This run uses the ASAP7 PDK with modified .lib files. The gates' delay, capacitance and power values were changed, so the results differ from those of the original ASAP7. The other PDK files (.lef, .gds, wire RC) are unchanged.

==> src/rtl/stopwatch_pkg.sv <==
// Shared types and defaults for the stopwatch front-panel controller.
package stopwatch_pkg;

  localparam int unsigned TimeW = 6;

  typedef enum logic [1:0] {
    StIdle   = 2'd0,
    StRun    = 2'd1,
    StLap    = 2'd2,
    StPaused = 2'd3
  } sw_state_e;

endpackage

==> src/rtl/btn_conditioner.sv <==
// Raw button -> 2-FF synchroniser -> debounce counter -> registered rising-edge press pulse.
module btn_conditioner #(
  parameter int unsigned DEBOUNCE_CYCLES = 4
) (
  input  logic clk,
  input  logic reset,
  input  logic btn_raw,
  output logic press
);

  localparam int unsigned CntW = $clog2(DEBOUNCE_CYCLES + 1);
  localparam logic [CntW-1:0] CntMax = CntW'(DEBOUNCE_CYCLES);

  logic            sync1_q, sync2_q;
  logic            deb_q, deb_d;
  logic            press_q, press_d;
  logic [CntW-1:0] cnt_q, cnt_d;

  // Once the counter has reached its limit the level flips even if the input has just
  // dropped again, so a pulse of exactly DEBOUNCE_CYCLES cycles still counts.
  always_comb begin
    deb_d = deb_q;
    cnt_d = '0;
    if (cnt_q == CntMax) begin
      deb_d = ~deb_q;
    end else if (sync2_q != deb_q) begin
      cnt_d = cnt_q + 1'b1;
    end
    press_d = deb_d & ~deb_q;
  end

  always_ff @(posedge clk) begin
    if (reset) begin
      sync1_q <= 1'b0;
      sync2_q <= 1'b0;
      deb_q   <= 1'b0;
      cnt_q   <= '0;
      press_q <= 1'b0;
    end else begin
      sync1_q <= btn_raw;
      sync2_q <= sync1_q;
      deb_q   <= deb_d;
      cnt_q   <= cnt_d;
      press_q <= press_d;
    end
  end

  assign press = press_q;

endmodule

==> src/rtl/stopwatch_ctrl.sv <==
// Stopwatch front panel: conditions two buttons, sequences start/stop/clear, owns lap display.
module stopwatch_ctrl
  import stopwatch_pkg::*;
#(
  parameter int unsigned DEBOUNCE_CYCLES = 4,
  parameter int unsigned TIME_W          = TimeW
) (
  input  logic              clk,
  input  logic              reset,
  input  logic              btn_ss,
  input  logic              btn_lr,
  input  logic [TIME_W-1:0] sw_sec,
  input  logic [TIME_W-1:0] sw_min,
  output logic              sw_start,
  output logic              sw_stop,
  output logic              sw_clear,
  output logic [TIME_W-1:0] disp_sec,
  output logic [TIME_W-1:0] disp_min,
  output logic              lap_active,
  output logic [1:0]        state
);

  logic press_ss, press_lr;

  btn_conditioner #(
    .DEBOUNCE_CYCLES(DEBOUNCE_CYCLES)
  ) u_cond_ss (
    .clk    (clk),
    .reset  (reset),
    .btn_raw(btn_ss),
    .press  (press_ss)
  );

  btn_conditioner #(
    .DEBOUNCE_CYCLES(DEBOUNCE_CYCLES)
  ) u_cond_lr (
    .clk    (clk),
    .reset  (reset),
    .btn_raw(btn_lr),
    .press  (press_lr)
  );

  sw_state_e         state_q, state_d;
  logic              start_q, start_d, stop_q, stop_d, clear_q, clear_d;
  logic              lap_q, lap_d;
  logic [TIME_W-1:0] disp_sec_q, disp_sec_d, disp_min_q, disp_min_d;

  // ss wins over lr; a simultaneous lr press is simply discarded.
  always_comb begin
    state_d = state_q;
    start_d = 1'b0;
    stop_d  = 1'b0;
    clear_d = 1'b0;
    lap_d   = lap_q;
    unique case (state_q)
      StIdle: begin
        if (press_ss) begin
          start_d = 1'b1;
          state_d = StRun;
        end else if (press_lr) begin
          clear_d = 1'b1;
        end
      end
      StRun: begin
        if (press_ss) begin
          stop_d  = 1'b1;
          state_d = StPaused;
        end else if (press_lr) begin
          lap_d   = 1'b1;
          state_d = StLap;
        end
      end
      StLap: begin
        if (press_ss) begin
          stop_d  = 1'b1;
          lap_d   = 1'b0;
          state_d = StPaused;
        end else if (press_lr) begin
          lap_d   = 1'b0;
          state_d = StRun;
        end
      end
      StPaused: begin
        if (press_ss) begin
          start_d = 1'b1;
          state_d = StRun;
        end else if (press_lr) begin
          clear_d = 1'b1;
          state_d = StIdle;
        end
      end
      default: state_d = StIdle;
    endcase
    // The edge entering LAP still samples live time, which is exactly the lap latch.
    disp_sec_d = lap_q ? disp_sec_q : sw_sec;
    disp_min_d = lap_q ? disp_min_q : sw_min;
  end

  always_ff @(posedge clk) begin
    if (reset) begin
      state_q    <= StIdle;
      start_q    <= 1'b0;
      stop_q     <= 1'b0;
      clear_q    <= 1'b0;
      lap_q      <= 1'b0;
      disp_sec_q <= '0;
      disp_min_q <= '0;
    end else begin
      state_q    <= state_d;
      start_q    <= start_d;
      stop_q     <= stop_d;
      clear_q    <= clear_d;
      lap_q      <= lap_d;
      disp_sec_q <= disp_sec_d;
      disp_min_q <= disp_min_d;
    end
  end

  assign sw_start   = start_q;
  assign sw_stop    = stop_q;
  assign sw_clear   = clear_q;
  assign lap_active = lap_q;
  assign disp_sec   = disp_sec_q;
  assign disp_min   = disp_min_q;
  assign state      = state_q;

endmodule

==> config.mk <==
export PLATFORM = asap7
export DESIGN_NAME = stopwatch_ctrl
export DESIGN_NICKNAME = d
export VERILOG_FILES = /design/src/rtl/stopwatch_pkg.sv /design/src/rtl/btn_conditioner.sv /design/src/rtl/stopwatch_ctrl.sv
export SDC_FILE = /design/constraint.sdc
export NUM_CORES = 1
export LEC_CHECK = 0
export ABC_AREA = 1
export BC_NLDM_LIB_FILES = /design/modified/asap7sc7p5t_AO_RVT_FF_nldm_211120.lib /design/modified/asap7sc7p5t_INVBUF_RVT_FF_nldm_220122.lib /design/modified/asap7sc7p5t_OA_RVT_FF_nldm_211120.lib /design/modified/asap7sc7p5t_SIMPLE_RVT_FF_nldm_211120.lib /design/modified/asap7sc7p5t_SEQ_RVT_FF_nldm_220123.lib
export BUFFER_PORTS_ARGS = -buffer_cell BUFx2_ASAP7_75t_R
export CORE_AREA = 1 1 7.6 7.8
export CORNER = BC
export CTS_CLUSTER_DIAMETER = 15
export CTS_CLUSTER_SIZE = 28
export DETAILED_ROUTE_END_ITERATION = 12
export DIE_AREA = 0 0 8.6 8.8
export PLACE_DENSITY = 0.84
export SYNTH_ARGS = -nofsm -noshare
export SYNTH_HDL_FRONTEND = slang
export SYNTH_SLANG_ARGS = --single-unit
==> constraint.sdc <==
# times in ps, capacitances in fF
create_clock -name clk -period 150 [get_ports clk]
set_input_delay 30 -clock clk [delete_from_list [all_inputs] [get_ports clk]]
set_output_delay 30 -clock clk [all_outputs]
set_load 1 [all_outputs]
==> asap7_excerpts/config.mk <==
# Some lines of asap7/config.mk
# A value set with ?= is a default, which the design's own settings replace.
export DONT_USE_CELLS          = *x1p*_ASAP7* *xp*_ASAP7*
export DONT_USE_CELLS          += SDF* ICG*
export MIN_ROUTING_LAYER       ?= M2
export MIN_CLK_ROUTING_LAYER   ?= M4
export MAX_ROUTING_LAYER       ?= M7
==> asap7_excerpts/tech.lef <==
# Some lines of asap7/lef/asap7_tech_1x_201209.lef
LAYER M2
  TYPE ROUTING ;
  DIRECTION HORIZONTAL ;
  WIDTH 0.018 ;
  PITCH 0.045 0.036 ;
END M2
LAYER M3
  TYPE ROUTING ;
  DIRECTION VERTICAL ;
  PITCH 0.036 ;
  WIDTH 0.018 ;
END M3
LAYER M4
  TYPE ROUTING ;
  DIRECTION HORIZONTAL ;
  PITCH 0.048 ;
  WIDTH 0.024 ;
END M4
LAYER M5
  TYPE ROUTING ;
  DIRECTION VERTICAL ;
  PITCH 0.048 ;
  WIDTH 0.024 ;
END M5
LAYER M6
  TYPE ROUTING ;
  DIRECTION HORIZONTAL ;
  PITCH 0.064 ;
  WIDTH 0.032 ;
END M6
LAYER M7
  TYPE ROUTING ;
  DIRECTION VERTICAL ;
  PITCH 0.064 ;
  WIDTH 0.032 ;
  TYPE ROUTING ;
  DIRECTION VERTICAL ;
END M7
# Some lines of asap7/lef/asap7sc7p5t_28_R_1x_220121a.lef
SITE asap7sc7p5t
  CLASS CORE ;
  SIZE 0.054 BY 0.270 ;
END asap7sc7p5t
==> asap7_excerpts/setRC.tcl <==
# Some lines of asap7/setRC.tcl
# Resistance in kohm and capacitance in fF, per um of wire. Final timing uses extracted values instead.
set_layer_rc -layer M2 -resistance 4.62311E-02 -capacitance 1.84542E-01
set_layer_rc -layer M3 -resistance 3.63251E-02 -capacitance 1.53955E-01
set_layer_rc -layer M4 -resistance 2.03083E-02 -capacitance 1.89434E-01
set_layer_rc -layer M5 -resistance 1.93005E-02 -capacitance 1.71593E-01
set_layer_rc -layer M6 -resistance 1.18619E-02 -capacitance 1.76146E-01
set_layer_rc -layer M7 -resistance 1.25311E-02 -capacitance 1.47030E-01
set_wire_rc -signal -resistance 3.23151E-02 -capacitance 1.73323E-01
set_wire_rc -clock -resistance 5.13971E-02 -capacitance 1.44549E-01
==> asap7_excerpts/modified/cells.lib <==
/* modified .lib: these are not the original PDK's values */
/* An excerpt, not the whole library; the values are the modified ones that the flow read. Cells:
   for some kinds of gate, the type with the most total area after synthesis of the first run. It
   also covers part of the worst setup path after synthesis of the first run. Delay tables are given
   for some arcs of that path, cut to the rows and columns near its slews and loads. Further tables
   are examples, with their first few index points only. Units and nominal conditions, the same in
   each file, are given once. Other cells, attributes and tables are omitted. */
/* /design/modified/asap7sc7p5t_AO_RVT_FF_nldm_211120.lib (modified) */
library (asap7sc7p5t_AO_RVT_FF_nldm_211120) {
  delay_model : table_lookup;
  capacitive_load_unit (1,ff);
  leakage_power_unit : "1pW";
  time_unit : "1ps";
  voltage_unit : "1V";
  nom_voltage : 0.77;
  lu_table_template (delay_template_7x7_x1) {
    variable_1 : input_net_transition;
    variable_2 : total_output_net_capacitance;
  }
  cell (AO21x1_ASAP7_75t_R) {
    area : 0.08748;
    leakage_power () {
      value : 107.44;
    }
    pin (Y) {
      direction : output;
      function : "(A1 * A2) + (B)";
      timing () {
        related_pin : "A1";
        timing_sense : positive_unate;
        timing_type : combinational;
        cell_rise (delay_template_7x7_x1) {
          index_1 ("5, 10, 20");
          index_2 ("0.72, 1.44");
          values ( \
            "15.5049, 18.3653", \
            "16.6089, 19.4739", \
            "18.4368, 21.3542" \
          );
        }
      }
    }
    pin (A1) {
      direction : input;
      capacitance : 0.688209;
    }
    pin (A2) {
      direction : input;
      capacitance : 0.703932;
    }
    pin (B) {
      direction : input;
      capacitance : 0.704254;
    }
  }
}
/* /design/modified/asap7sc7p5t_INVBUF_RVT_FF_nldm_220122.lib (modified) */
library (asap7sc7p5t_INVBUF_RVT_FF_nldm_211120) {
  lu_table_template (delay_template_7x7_x1) {
    variable_1 : input_net_transition;
    variable_2 : total_output_net_capacitance;
  }
  power_lut_template (power_template_7x7_x1) {
    variable_1 : input_transition_time;
    variable_2 : total_output_net_capacitance;
  }
  cell (BUFx12f_ASAP7_75t_R) {
    area : 0.26244;
    leakage_power () {
      value : 1017.63;
    }
    pin (Y) {
      direction : output;
      function : "A";
      timing () {
        related_pin : "A";
        timing_sense : positive_unate;
        timing_type : combinational;
        cell_rise (delay_template_7x7_x1) {
          index_1 ("5, 10, 20");
          index_2 ("5.76, 11.52, 23.04");
          values ( \
            "14.0057, 16.2184, 20.0441", \
            "15.8152, 18.023, 21.8454", \
            "18.7762, 21.0095, 24.848" \
          );
        }
      }
    }
    pin (A) {
      direction : input;
      capacitance : 3.48635;
    }
  }
  cell (INVx1_ASAP7_75t_R) {
    area : 0.04374;
    leakage_power () {
      value : 31.3116;
    }
    pin (Y) {
      direction : output;
      function : "!A";
      timing () {
        related_pin : "A";
        timing_sense : negative_unate;
        timing_type : combinational;
        cell_rise (delay_template_7x7_x1) {
          index_1 ("5, 10");
          index_2 ("0.72, 1.44, 2.88");
          values ( \
            "8.59726, 11.8663, 18.2675", \
            "11.0438, 14.6499, 21.0223" \
          );
        }
      }
      internal_power () {
        related_pin : "A";
        rise_power (power_template_7x7_x1) {
          index_1 ("5, 10, 20");
          index_2 ("0.72, 1.44, 2.88");
          values ( \
            "0.156114, 0.160783, 0.164614", \
            "0.150311, 0.153121, 0.155965", \
            "0.152338, 0.153436, 0.154352" \
          );
        }
      }
    }
    pin (A) {
      direction : input;
      capacitance : 0.820459;
    }
  }
}
/* /design/modified/asap7sc7p5t_OA_RVT_FF_nldm_211120.lib (modified) */
library (asap7sc7p5t_OA_RVT_FF_nldm_211120) {
  lu_table_template (delay_template_7x7_x1) {
    variable_1 : input_net_transition;
    variable_2 : total_output_net_capacitance;
  }
  power_lut_template (power_template_7x7_x1) {
    variable_1 : input_transition_time;
    variable_2 : total_output_net_capacitance;
  }
  cell (OA21x2_ASAP7_75t_R) {
    area : 0.10206;
    leakage_power () {
      value : 121.945;
    }
    pin (Y) {
      direction : output;
      function : "(A1 * B) + (A2 * B)";
      timing () {
        related_pin : "A1";
        timing_sense : positive_unate;
        timing_type : combinational;
        cell_rise (delay_template_7x7_x1) {
          index_1 ("20, 40, 80");
          index_2 ("1.44, 2.88");
          values ( \
            "29.7208, 33.4615", \
            "35.853, 39.6874", \
            "43.9923, 47.8786" \
          );
        }
      }
      internal_power () {
        related_pin : "B";
        when : "(!A1 * A2)";
        rise_power (power_template_7x7_x1) {
          index_1 ("5, 10");
          index_2 ("1.44, 2.88, 5.76");
          values ( \
            "0.338283, 0.353938, 0.371383", \
            "0.329091, 0.343707, 0.362079" \
          );
        }
      }
    }
    pin (A1) {
      direction : input;
      capacitance : 0.624541;
    }
    pin (A2) {
      direction : input;
      capacitance : 0.654975;
    }
    pin (B) {
      direction : input;
      capacitance : 0.642684;
    }
  }
}
/* /design/modified/asap7sc7p5t_SIMPLE_RVT_FF_nldm_211120.lib (modified) */
library (asap7sc7p5t_SIMPLE_RVT_FF_nldm_250407) {
  lu_table_template (delay_template_7x7) {
    variable_1 : input_net_transition;
    variable_2 : total_output_net_capacitance;
  }
  cell (AND2x2_ASAP7_75t_R) {
    area : 0.08748;
    cell_leakage_power : 92.3034;
    leakage_power () {
      value : 92.3034;
    }
    pin (Y) {
      direction : output;
      function : "(A * B)";
      timing () {
        related_pin : "A";
        timing_sense : positive_unate;
        timing_type : combinational;
        cell_rise (delay_template_7x7) {
          index_1 ("10, 20");
          index_2 ("1.44, 2.88, 5.76");
          values ( \
            "23.1447, 26.8562, 33.2563", \
            "25.7292, 29.4604, 35.8795" \
          );
        }
      }
    }
    pin (A) {
      direction : input;
      capacitance : 0.593803;
    }
    pin (B) {
      direction : input;
      capacitance : 0.605862;
    }
  }
  cell (NAND2x1_ASAP7_75t_R) {
    area : 0.08748;
    pin (Y) {
      direction : output;
      function : "(!A) + (!B)";
      timing () {
        related_pin : "A";
        timing_sense : negative_unate;
        timing_type : combinational;
        cell_rise (delay_template_7x7) {
          index_1 ("10, 20, 40");
          index_2 ("1.44, 2.88");
          values ( \
            "18.7094, 25.136", \
            "24.0931, 30.773", \
            "32.0991, 40.8027" \
          );
        }
      }
    }
    pin (A) {
      direction : input;
      capacitance : 1.20846;
    }
    pin (B) {
      direction : input;
      capacitance : 1.21022;
    }
  }
  cell (NAND2x2_ASAP7_75t_R) {
    area : 0.1458;
    cell_leakage_power : 175.256;
    leakage_power () {
      value : 175.256;
    }
    pin (Y) {
      direction : output;
      function : "(!A) + (!B)";
    }
    pin (A) {
      direction : input;
      capacitance : 2.35098;
    }
    pin (B) {
      direction : input;
      capacitance : 2.48837;
    }
  }
  cell (NOR2x1_ASAP7_75t_R) {
    area : 0.08748;
    cell_leakage_power : 57.7999;
    leakage_power () {
      value : 57.7999;
    }
    pin (Y) {
      direction : output;
      function : "(!A * !B)";
      timing () {
        related_pin : "A";
        timing_sense : negative_unate;
        timing_type : combinational;
        cell_rise (delay_template_7x7) {
          index_1 ("5, 10");
          index_2 ("0.72, 1.44, 2.88");
          values ( \
            "8.92376, 11.4083, 16.2677", \
            "10.5267, 13.0905, 17.9742" \
          );
        }
      }
    }
    pin (A) {
      direction : input;
      capacitance : 1.47074;
    }
    pin (B) {
      direction : input;
      capacitance : 1.49066;
    }
  }
  cell (XOR2x2_ASAP7_75t_R) {
    area : 0.16038;
    cell_leakage_power : 266.547;
    leakage_power () {
      value : 266.547;
    }
    pin (Y) {
      direction : output;
      function : "(A * !B) + (!A * B)";
      timing () {
        related_pin : "A";
        timing_sense : non_unate;
        timing_type : combinational;
        cell_rise (delay_template_7x7) {
          index_1 ("5, 10, 20");
          index_2 ("1.44, 2.88, 5.76");
          values ( \
            "33.094, 36.7978, 43.1027", \
            "35.1961, 38.9058, 45.2095", \
            "38.8521, 42.5649, 48.8726" \
          );
        }
      }
    }
    pin (A) {
      direction : input;
      capacitance : 1.00578;
    }
    pin (B) {
      direction : input;
      capacitance : 1.09256;
    }
  }
}
/* /design/modified/asap7sc7p5t_SEQ_RVT_FF_nldm_220123.lib (modified) */
library (asap7sc7p5t_SEQ_RVT_FF_nldm_220123) {
  lu_table_template (delay_template_7x7) {
    variable_1 : input_net_transition;
    variable_2 : total_output_net_capacitance;
  }
  power_lut_template (passive_power_template_7x1) {
    variable_1 : input_transition_time;
  }
  cell (DFFHQNx1_ASAP7_75t_R) {
    area : 0.2916;
    leakage_power () {
      value : 269.749;
    }
    pin (QN) {
      direction : output;
      function : "IQN";
      timing () {
        related_pin : "CLK";
        timing_sense : non_unate;
        timing_type : rising_edge;
        cell_fall (delay_template_7x7) {
          index_1 ("5, 10, 20");
          index_2 ("5.76, 11.52");
          values ( \
            "51.9383, 67.1592", \
            "53.5126, 68.7184", \
            "56.3068, 71.5438" \
          );
        }
      }
    }
    pin (CLK) {
      direction : input;
      capacitance : 0.699493;
      internal_power () {
        when : "(!D * !QN)";
        fall_power (passive_power_template_7x1) {
          index_1 ("5, 10");
          values ( \
            "0.94162, 0.934019" \
          );
        }
      }
    }
    pin (D) {
      direction : input;
      capacitance : 0.832609;
    }
    ff (IQN,IQNN) {
      clocked_on : "CLK";
      next_state : "!D";
    }
  }
}
(results with the modified .lib)
* The excerpt's cells in the synthesized netlist of the first run
** Instances and area
- DFFHQNx1 :: count 32, area 9.331 um2
- OA21x2 :: count 26, area 2.654 um2
- INVx1 :: count 24, area 1.050 um2
- NOR2x1 :: count 11, area 0.962 um2
- NAND2x2 :: count 5, area 0.729 um2
- NAND2x1 :: count 7, area 0.612 um2
- BUFx12f :: count 2, area 0.525 um2
- XOR2x2 :: count 3, area 0.481 um2
- AND2x2 :: count 5, area 0.437 um2
- AO21x1 :: count 4, area 0.350 um2
- types not in the excerpt (11) :: count 21, area 2.552 um2
- total :: count 140, area 19.683 um2

* Cell delays on the worst setup path before layout of the first run
No wires, ideal clock.
** Launch
- Path kind :: register to register
- Clock arrival at the launching flip-flop :: 0.0 ps
** Arc by arc
- DFFHQNx1 :: arc CLK -> QN, edge in and out rise -> fall, input slew 0.0 ps, fanout 4, load capacitance 5.81 fF, arc delay 50.5 ps
- NAND2x1 :: arc A -> Y, edge in and out fall -> rise, input slew 39.6 ps, fanout 3, load capacitance 2.53 fF, arc delay 38.5 ps
- OA21x2 :: arc A1 -> Y, edge in and out rise -> rise, input slew 44.4 ps, fanout 1, load capacitance 0.59 fF, arc delay 34.5 ps
- AND2x2 :: arc A -> Y, edge in and out rise -> rise, input slew 10.7 ps, fanout 1, load capacitance 0.83 fF, arc delay 21.8 ps
** End of the path
- Data arrival time :: 145.2 ps
- Required time :: 134.1 ps
- Path slack :: -11.1 ps

(results with the modified .lib)
==> results.toml, run 1 <==
[power]
seq_power_share_pct = 58.1
switching_power_uw = 168
power.total_uw = 735
total_leakage_power_nw = 28.5
internal-power_uw = 566
cellPowerDensity_nw_per_um2 = 27800
p_comb_share_pct = 10.6
max-vdd-ir-drop_v = 0.00551
power.share.clock_pct = 31.3
switching_share_pct = 22.9

[layout]
num-nets-final = 217
ff_latch_area_sq_um = 9.39
antenna_cells_inserted = 0
layout.filler_cells = 223
area_taken_by_multi_input_logic_gates_sq_um = 8.46
area_growth_syn_to_layout_pct = 34.2
layout-drive-gt1-share_pct = 66.7
post_layout_nonfiller_instances = 249

[setup_path]
critical_path.slowest_cell = "DFFHQNx2_ASAP7_75t_R"
cp_data_required_time_ps = 120
critPathKind = "reg -> out"
setup.worst_path.start_class = "flip-flop"
rr_worst_depth = 4
critical_path_peak_fanout = 2
worst_ep_arrival_time_ps = 137
crit_chain = "INVx2 > BUFx3"
regToRegSetupSlack_ps = -8
cpLargestDelayFamily = "flip-flops"
worst-path-buf-inv = 2
worstSetupEndpointType = "output pin"
path_depth = 2
max_stage_delay_ps = 53

[routing]
wl_per_cell_microns = 1.26
ant_nets = 0
first_pass_iters = 2
first_iter_violations = 6
route.vias.total = 1278
postRouteWirelength_microns = 314
drcViolationCount = 0
vias_per_cell = 5.13

[floorplan]
dieWidth_microns = 8.60
floorplan.initialDensity_pct = 46.5
floorplan.io_pins = 34
core_outline_area_sq_um = 42.3
dieHeight_microns = 8.80
dieArea_sq_um = 75.7
row_count = 24

[logic_synthesis]
netlist_top_cells_area = "DFFHQNx1_ASAP7_75t_R 47%, OA21x2_ASAP7_75t_R 13%, INVx1_ASAP7_75t_R 5.3%"
syn-num-nets = 156
synth_comb_area_leader = "simple AND/OR/NAND/NOR gates"
cell_type_with_the_highest_aggregate_area_in_the_netlist = "DFFHQNx1_ASAP7_75t_R"
synth_compound_area_share_pct = 18.8
yosysSeqAreaShare_pct = 47.4
yosysUniqueCellTypes = 21
synth_area_per_cell_sq_um = 0.141
ys.warnings.count = 1
synthesis.area_sq_um = 19.7
synthXorXnorAreaFrac_pct = 4.07
synth.ff_latch_count = 32
netlist_instances = 140
synth_top_cell_area_share_pct = 47.4
synth_simple_gate_area_share_pct = 18.9
post_synth_fa_ha_maj_area_fraction_pct = 0

[grt]
number_of_global_route_vias_before_repair = 1282
globalRouteTotalUtil_pct = 5.57
grt_overflow = 0
grt_start_max_net_pins = 20
grt_first_pass_wirelength_microns = 526

[timing]
maxClockFrequency_mhz = 6000
finalWorstPathRequiredPeriod_ps = 167
post-route-worst-setup-slack_ps = -16.6
clock-skew-final_ps = 4.15
final-hold-violation-count = 0
worst_slew_margin_relative_to_its_limit_pct = 85.2
setup_violations = 23
worst_hold_slack_ps = 2.31
number_of_pins_exceeding_their_max_slew_limit_in_the_final_report = 0
worst_slew_pin_slew_ps = 47.2
grt_setup_unrepaired = "yes"
min_period_over_period_pct = 111

[worst_hold_path]
hold_path_class = "in -> reg"
worst_hold_path.num_cells = 2

[flow_run]
drv_cap = 0

[run_status]
failed_checks = "setup timing"
run_status = "finished with violations"

[clock_tree]
clk_transition_reported_paths_ps = 32
h-tree-depth = 2
cts-buffers-inserted = 5
clk_latency_ps = 49
clock_path_buffers = 2
clock_tree.root_cell = "BUFx2_ASAP7_75t_R"
clock_tree_from_tritoncts = "done"
cts.sink_count = 32

[placed_design]
detailedPlace.worstSlack_ps = -9.22
port_buffers = 33
dp_hpwl_microns = 227
routabilityCongestion = 0.479
dp.cells = 229
[layout make-up]
class / count / area share, %
Inverter: 27 / 6.02
Tap cell: 48 / 5.30
Sequential cell: 32 / 35.5
Timing Repair Buffer: 59 / 18.9
Clock buffer: 7 / 2.26
Multi-Input combinational cell: 76 / 32.0
[worst register-to-register path, delay by kind of cell (launching register included)]
| family | cells | stage delay, ps |
|---|---|---|
| and+or+nand+nor | 3 | 64 |
| DFF | 1 | 57 |
| buffers and inverters | 1 | 23 |
[Yosys cell counts]
master and count:
AND2x2_ASAP7_75t_R 5, AND3x1_ASAP7_75t_R 1, AND4x1_ASAP7_75t_R 1, AO21x1_ASAP7_75t_R 4, AOI21x1_ASAP7_75t_R 3, BUFx12f_ASAP7_75t_R 2, BUFx2_ASAP7_75t_R 2, BUFx6f_ASAP7_75t_R 1
DFFHQNx1_ASAP7_75t_R 32, INVx1_ASAP7_75t_R 24, INVx2_ASAP7_75t_R 2, INVx8_ASAP7_75t_R 1, NAND2x1_ASAP7_75t_R 7, NAND2x2_ASAP7_75t_R 5, NOR2x1_ASAP7_75t_R 11, NOR2x2_ASAP7_75t_R 1
NOR3x1_ASAP7_75t_R 4, OA21x2_ASAP7_75t_R 26, OAI21x1_ASAP7_75t_R 3, XNOR2x2_ASAP7_75t_R 2, XOR2x2_ASAP7_75t_R 3
[cell families (layout without fill, tap and decap cells)]
kind of cell / Yosys count / after routing
compound gates: 36 / 36
buf+inv: 32 / 93
xor+xnor: 5 / 5
simple gates: 35 / 35
flops: 32 / 32
[sequential cells by signal, summed over array words and instances, names as in the netlist, 2 cells and up]
register,count
disp_min,6
disp_sec,6
u_cond_lr.cnt_q,3
u_cond_ss.cnt_q,3
state,2
[placed cells by master (no fill, tap or decap), types with 4 or more instances in the layout]
| master | instances |
|---|---|
| NAND2x1_ASAP7_75t_R | 4 |
| AND2x2_ASAP7_75t_R | 4 |
| NOR3x1_ASAP7_75t_R | 4 |
| INVx2_ASAP7_75t_R | 16 |
| NOR2x1_ASAP7_75t_R | 11 |
| DFFHQNx2_ASAP7_75t_R | 4 |
| OA21x2_ASAP7_75t_R | 26 |
| BUFx2_ASAP7_75t_R | 29 |
| AO21x1_ASAP7_75t_R | 4 |
| BUFx3_ASAP7_75t_R | 32 |
| DFFHQNx1_ASAP7_75t_R | 28 |
| NAND2x2_ASAP7_75t_R | 8 |
| INVx1_ASAP7_75t_R | 8 |
[path summary, 6_finish.rpt]
| check | startpoint | end |
|---|---|---|
| setup / recovery | state[0]$_SDFFE_PP0P_ | state[0] |
| hold / removal | sw_sec[4] | disp_sec[4]$_SDFFE_PP0N_ |
| setup reg to reg | u_cond_ss.cnt_q[0]$_SDFF_PP0_ | u_cond_ss.cnt_q[2]$_SDFF_PP0_ |
| hold reg to reg | u_cond_ss.sync1_q$_SDFF_PP0_ | u_cond_ss.sync2_q$_SDFF_PP0_ |
[routing by layer]
layer / up-vias / share of wire, % / track usage, % / wire length (microns)
M1: 551 / - / - / -
M2: 637 / 39 / 11.0 / 124
M3: 58 / 46 / 10.0 / 145
M4: 32 / 5.1 / 2.09 / 16
M5: 0 / 8.9 / 4.54 / 28
M6: 0 / 0 / 0 / 0
M7: - / 0 / 0 / 0
[power groups by stage]
stage / clock network (mW) / registers (mW) / logic [mW]
2_1_floorplan: 0 / 0.440 / 0.0524
3_3_place_gp: 0 / 0.440 / 0.0689
3_5_place_dp: 0 / 0.440 / 0.0690
4_1_cts: 0.233 / 0.427 / 0.0751
5_1_grt: 0.241 / 0.427 / 0.0808
6_report: 0.230 / 0.427 / 0.0781
[metrics by stage]
stage / util, % / setup TNS [ps] / instance area, sq um
2_1_floorplan: - / -9.80 / 19.8
5_1_grt: 62.4 / -308 / 26.4
3_5_place_dp: 56.6 / -150 / 24.0
4_1_cts: 60.5 / -168 / 25.6
3_3_place_gp: 56.6 / -132 / 24.0
6_report: 62.4 / -142 / 26.4
[repair_timing]
item	in CTS	in global routing
gates cloned	0	0
hold endpoints to repair	2	4
pin swaps	3	5
gates resized for setup	34	6
hold buffers	2	4
setup buffers	5	3
setup endpoints to repair	24	42
(Power assumes the default switching activity.)
==> run 2: changes to the inputs <==
--- a/config.mk
+++ b/config.mk
@@ -8,13 +8,15 @@
 export ABC_AREA = 1
 export BC_NLDM_LIB_FILES = /design/modified/asap7sc7p5t_AO_RVT_FF_nldm_211120.lib /design/modified/asap7sc7p5t_INVBUF_RVT_FF_nldm_220122.lib /design/modified/asap7sc7p5t_OA_RVT_FF_nldm_211120.lib /design/modified/asap7sc7p5t_SIMPLE_RVT_FF_nldm_211120.lib /design/modified/asap7sc7p5t_SEQ_RVT_FF_nldm_220123.lib
 export BUFFER_PORTS_ARGS = -buffer_cell BUFx2_ASAP7_75t_R
-export CORE_AREA = 1 1 7.6 7.8
+export CORE_AREA = 1 1 8.2 8.4
 export CORNER = BC
 export CTS_CLUSTER_DIAMETER = 15
 export CTS_CLUSTER_SIZE = 28
 export DETAILED_ROUTE_END_ITERATION = 12
-export DIE_AREA = 0 0 8.6 8.8
-export PLACE_DENSITY = 0.84
+export DIE_AREA = 0 0 9.2 9.4
+export MAX_ROUTING_LAYER = M5
+export PLACE_DENSITY = 0.74
 export SYNTH_ARGS = -nofsm -noshare
 export SYNTH_HDL_FRONTEND = slang
 export SYNTH_SLANG_ARGS = --single-unit
+export TNS_END_PERCENT = 5
(results with the modified .lib)
==> run 2 against run 1 <==
Compared with the run above: the flow still finishes with violations (setup timing); fmax is 6.8% lower; non-clock buffer count shrank 6; first-iteration DRC count is 33% higher; clock skew decreased by 0.12 ps; setup slack worse by 12 ps; via count fell by 2.4%; wire length rose by 0.32%; hold slack hardly changed; critical path depth increased by 1; count of clock-buffer cells in the layout increased by 1; power shrank 0.21%; largest cell class unchanged.
==> results.toml, run 2 (synthesized netlist as in run 1, its figures left out) <==
[run_status]
run_status = "finished with violations"
failed_checks = "setup timing"

[setup_path]
setup.worst_path.start_class = "flip-flop"
critical_path.slowest_cell = "DFFHQNx1_ASAP7_75t_R"
cp_data_required_time_ps = 120
critical_path_peak_fanout = 2
max_stage_delay_ps = 48
worst_ep_arrival_time_ps = 149
regToRegSetupSlack_ps = -10
critical-path-top-cell-by-count = "BUFx3_ASAP7_75t_R"
critPathKind = "reg -> out"
crit_chain = "INVx2 > BUFx3 > BUFx3"
worstSetupEndpointType = "output pin"

[timing]
min_period_over_period_pct = 119
final-hold-violation-count = 0
worst_slew_pin_slew_ps = 48.2
worst_slew_margin_relative_to_its_limit_pct = 84.9
number_of_pins_exceeding_their_max_slew_limit_in_the_final_report = 0
maxClockFrequency_mhz = 5600
finalWorstPathRequiredPeriod_ps = 179
worst_hold_slack_ps = 2.32
grt_setup_unrepaired = "yes"
setup_violations = 24
clock-skew-final_ps = 4.03
post-route-worst-setup-slack_ps = -28.7

[floorplan]
floorplan.io_pins = 34
dieWidth_microns = 9.20
row_count = 27
floorplan.initialDensity_pct = 37.9
dieHeight_microns = 9.40
core_outline_area_sq_um = 52.0
dieArea_sq_um = 86.5

[routing]
first_pass_iters = 2
postRouteWirelength_microns = 315
vias_per_cell = 4.99
ant_nets = 0
first_iter_violations = 8
route.vias.total = 1247
drcViolationCount = 0
wl_per_cell_microns = 1.26

[power]
max-vdd-ir-drop_v = 0.00513
total_leakage_power_nw = 26.9
power.total_uw = 733
cellPowerDensity_nw_per_um2 = 28200

[clock_tree]
clock_tree_from_tritoncts = "done"
h-tree-depth = 2
clk_transition_reported_paths_ps = 32
cts.sink_count = 32
clock_path_buffers = 2
clock_tree.root_cell = "BUFx2_ASAP7_75t_R"
clk_latency_ps = 49
cts-buffers-inserted = 5

[layout]
final_cell_area_sq_um = 26.0
layout-drive-gt1-share_pct = 63.8
fin_util_pct = 50.0
num-nets-final = 211
most_frequent_cells_in_the_layout = "31 x BUFx3_ASAP7_75t_R, 29 x DFFHQNx1_ASAP7_75t_R, 27 x BUFx2_ASAP7_75t_R"
layout.cells.most_common = "BUFx3_ASAP7_75t_R"
layout.filler_cells = 278
area_growth_syn_to_layout_pct = 31.9
antenna_cells_inserted = 0

[grt]
number_of_global_route_vias_before_repair = 1358
grt_first_pass_wirelength_microns = 546
grt_start_max_net_pins = 20
globalRouteTotalUtil_pct = 6.55
grt_overflow = 0

[placed_design]
routabilityCongestion = 0.514
dp_hpwl_microns = 249
placedInstanceArea_sq_um = 24.1
port_buffers = 33

[worst_hold_path]
hold_path_class = "in -> reg"

[flow_run]
drv_cap = 0
run 2: cell types whose count changed in the layout (fill, tap and decap cells not counted), sizes merged:
cell / change
BUF: -5
run 2: final timing paths:
path                                startpoint                            to  cells after the start
setup / recovery         state[1]$_SDFFE_PP0P_                      state[1]                      3
setup reg to reg         state[0]$_SDFFE_PP0P_       lap_active$_SDFFE_PP0P_                      4
hold / removal                       sw_min[0]      disp_min[0]$_SDFFE_PP0N_                      2
hold reg to reg   u_cond_ss.sync1_q$_SDFF_PP0_  u_cond_ss.sync2_q$_SDFF_PP0_                      1
run 2: timing repair:
| action | in CTS | in global routing |
|---|---|---|
| gates resized for setup | 35 | 2 |
| endpoints found under the setup margin | 26 | 32 |
| pin swaps | 2 | 3 |
| setup buffers | 4 | 1 |
| hold endpoints to repair | 2 | 0 |
| hold buffers | 2 | 0 |
run 2: worst max-delay path, delay by kind of cell, from the launching register on:
kind | cells | cell delay (ps)
DFF | 1 | 48
buffers and inverters | 3 | 51
run 2: where the power goes:
part           switching (mW)  internal (mW)  total [mW]
registers             0.00606          0.421       0.427
logic                  0.0281         0.0470      0.0751
clock network           0.134         0.0972       0.231
total                   0.168          0.565       0.733
run 2: stage by stage:
step	setup slack (ps)	TNS [ps]	cells
floorplan	-7.44	-49.1	140
global placement	-11.3	-195	236
detailed placement	-13.7	-249	236
CTS	-34.9	-224	250
global route	-35.1	-326	250
finish	-28.7	-183	250
run 2: final cells by class:
cell class | instances | area (sq um) | area share (%)
repair buffers | 53 | 4.46 | 17.2
inverters | 27 | 1.53 | 5.90
flip-flops and latches | 32 | 9.37 | 36.1
well taps | 54 | 1.57 | 6.06
multi-input cells | 76 | 8.40 | 32.3
clock buffers | 8 | 0.627 | 2.41
run 2: routing by layer:
layer / vias to the layer above / share of wire [%] / wire length, microns / global-route usage (%)
M7: - / 0 / 0 / -
M6: 0 / 0 / 0 / -
M5: 0 / 10 / 32 / 4.23
M4: 34 / 3.5 / 11 / 1.68
M3: 53 / 49 / 155 / 10.3
M2: 620 / 37 / 116 / 8.57
M1: 540 / - / - / -
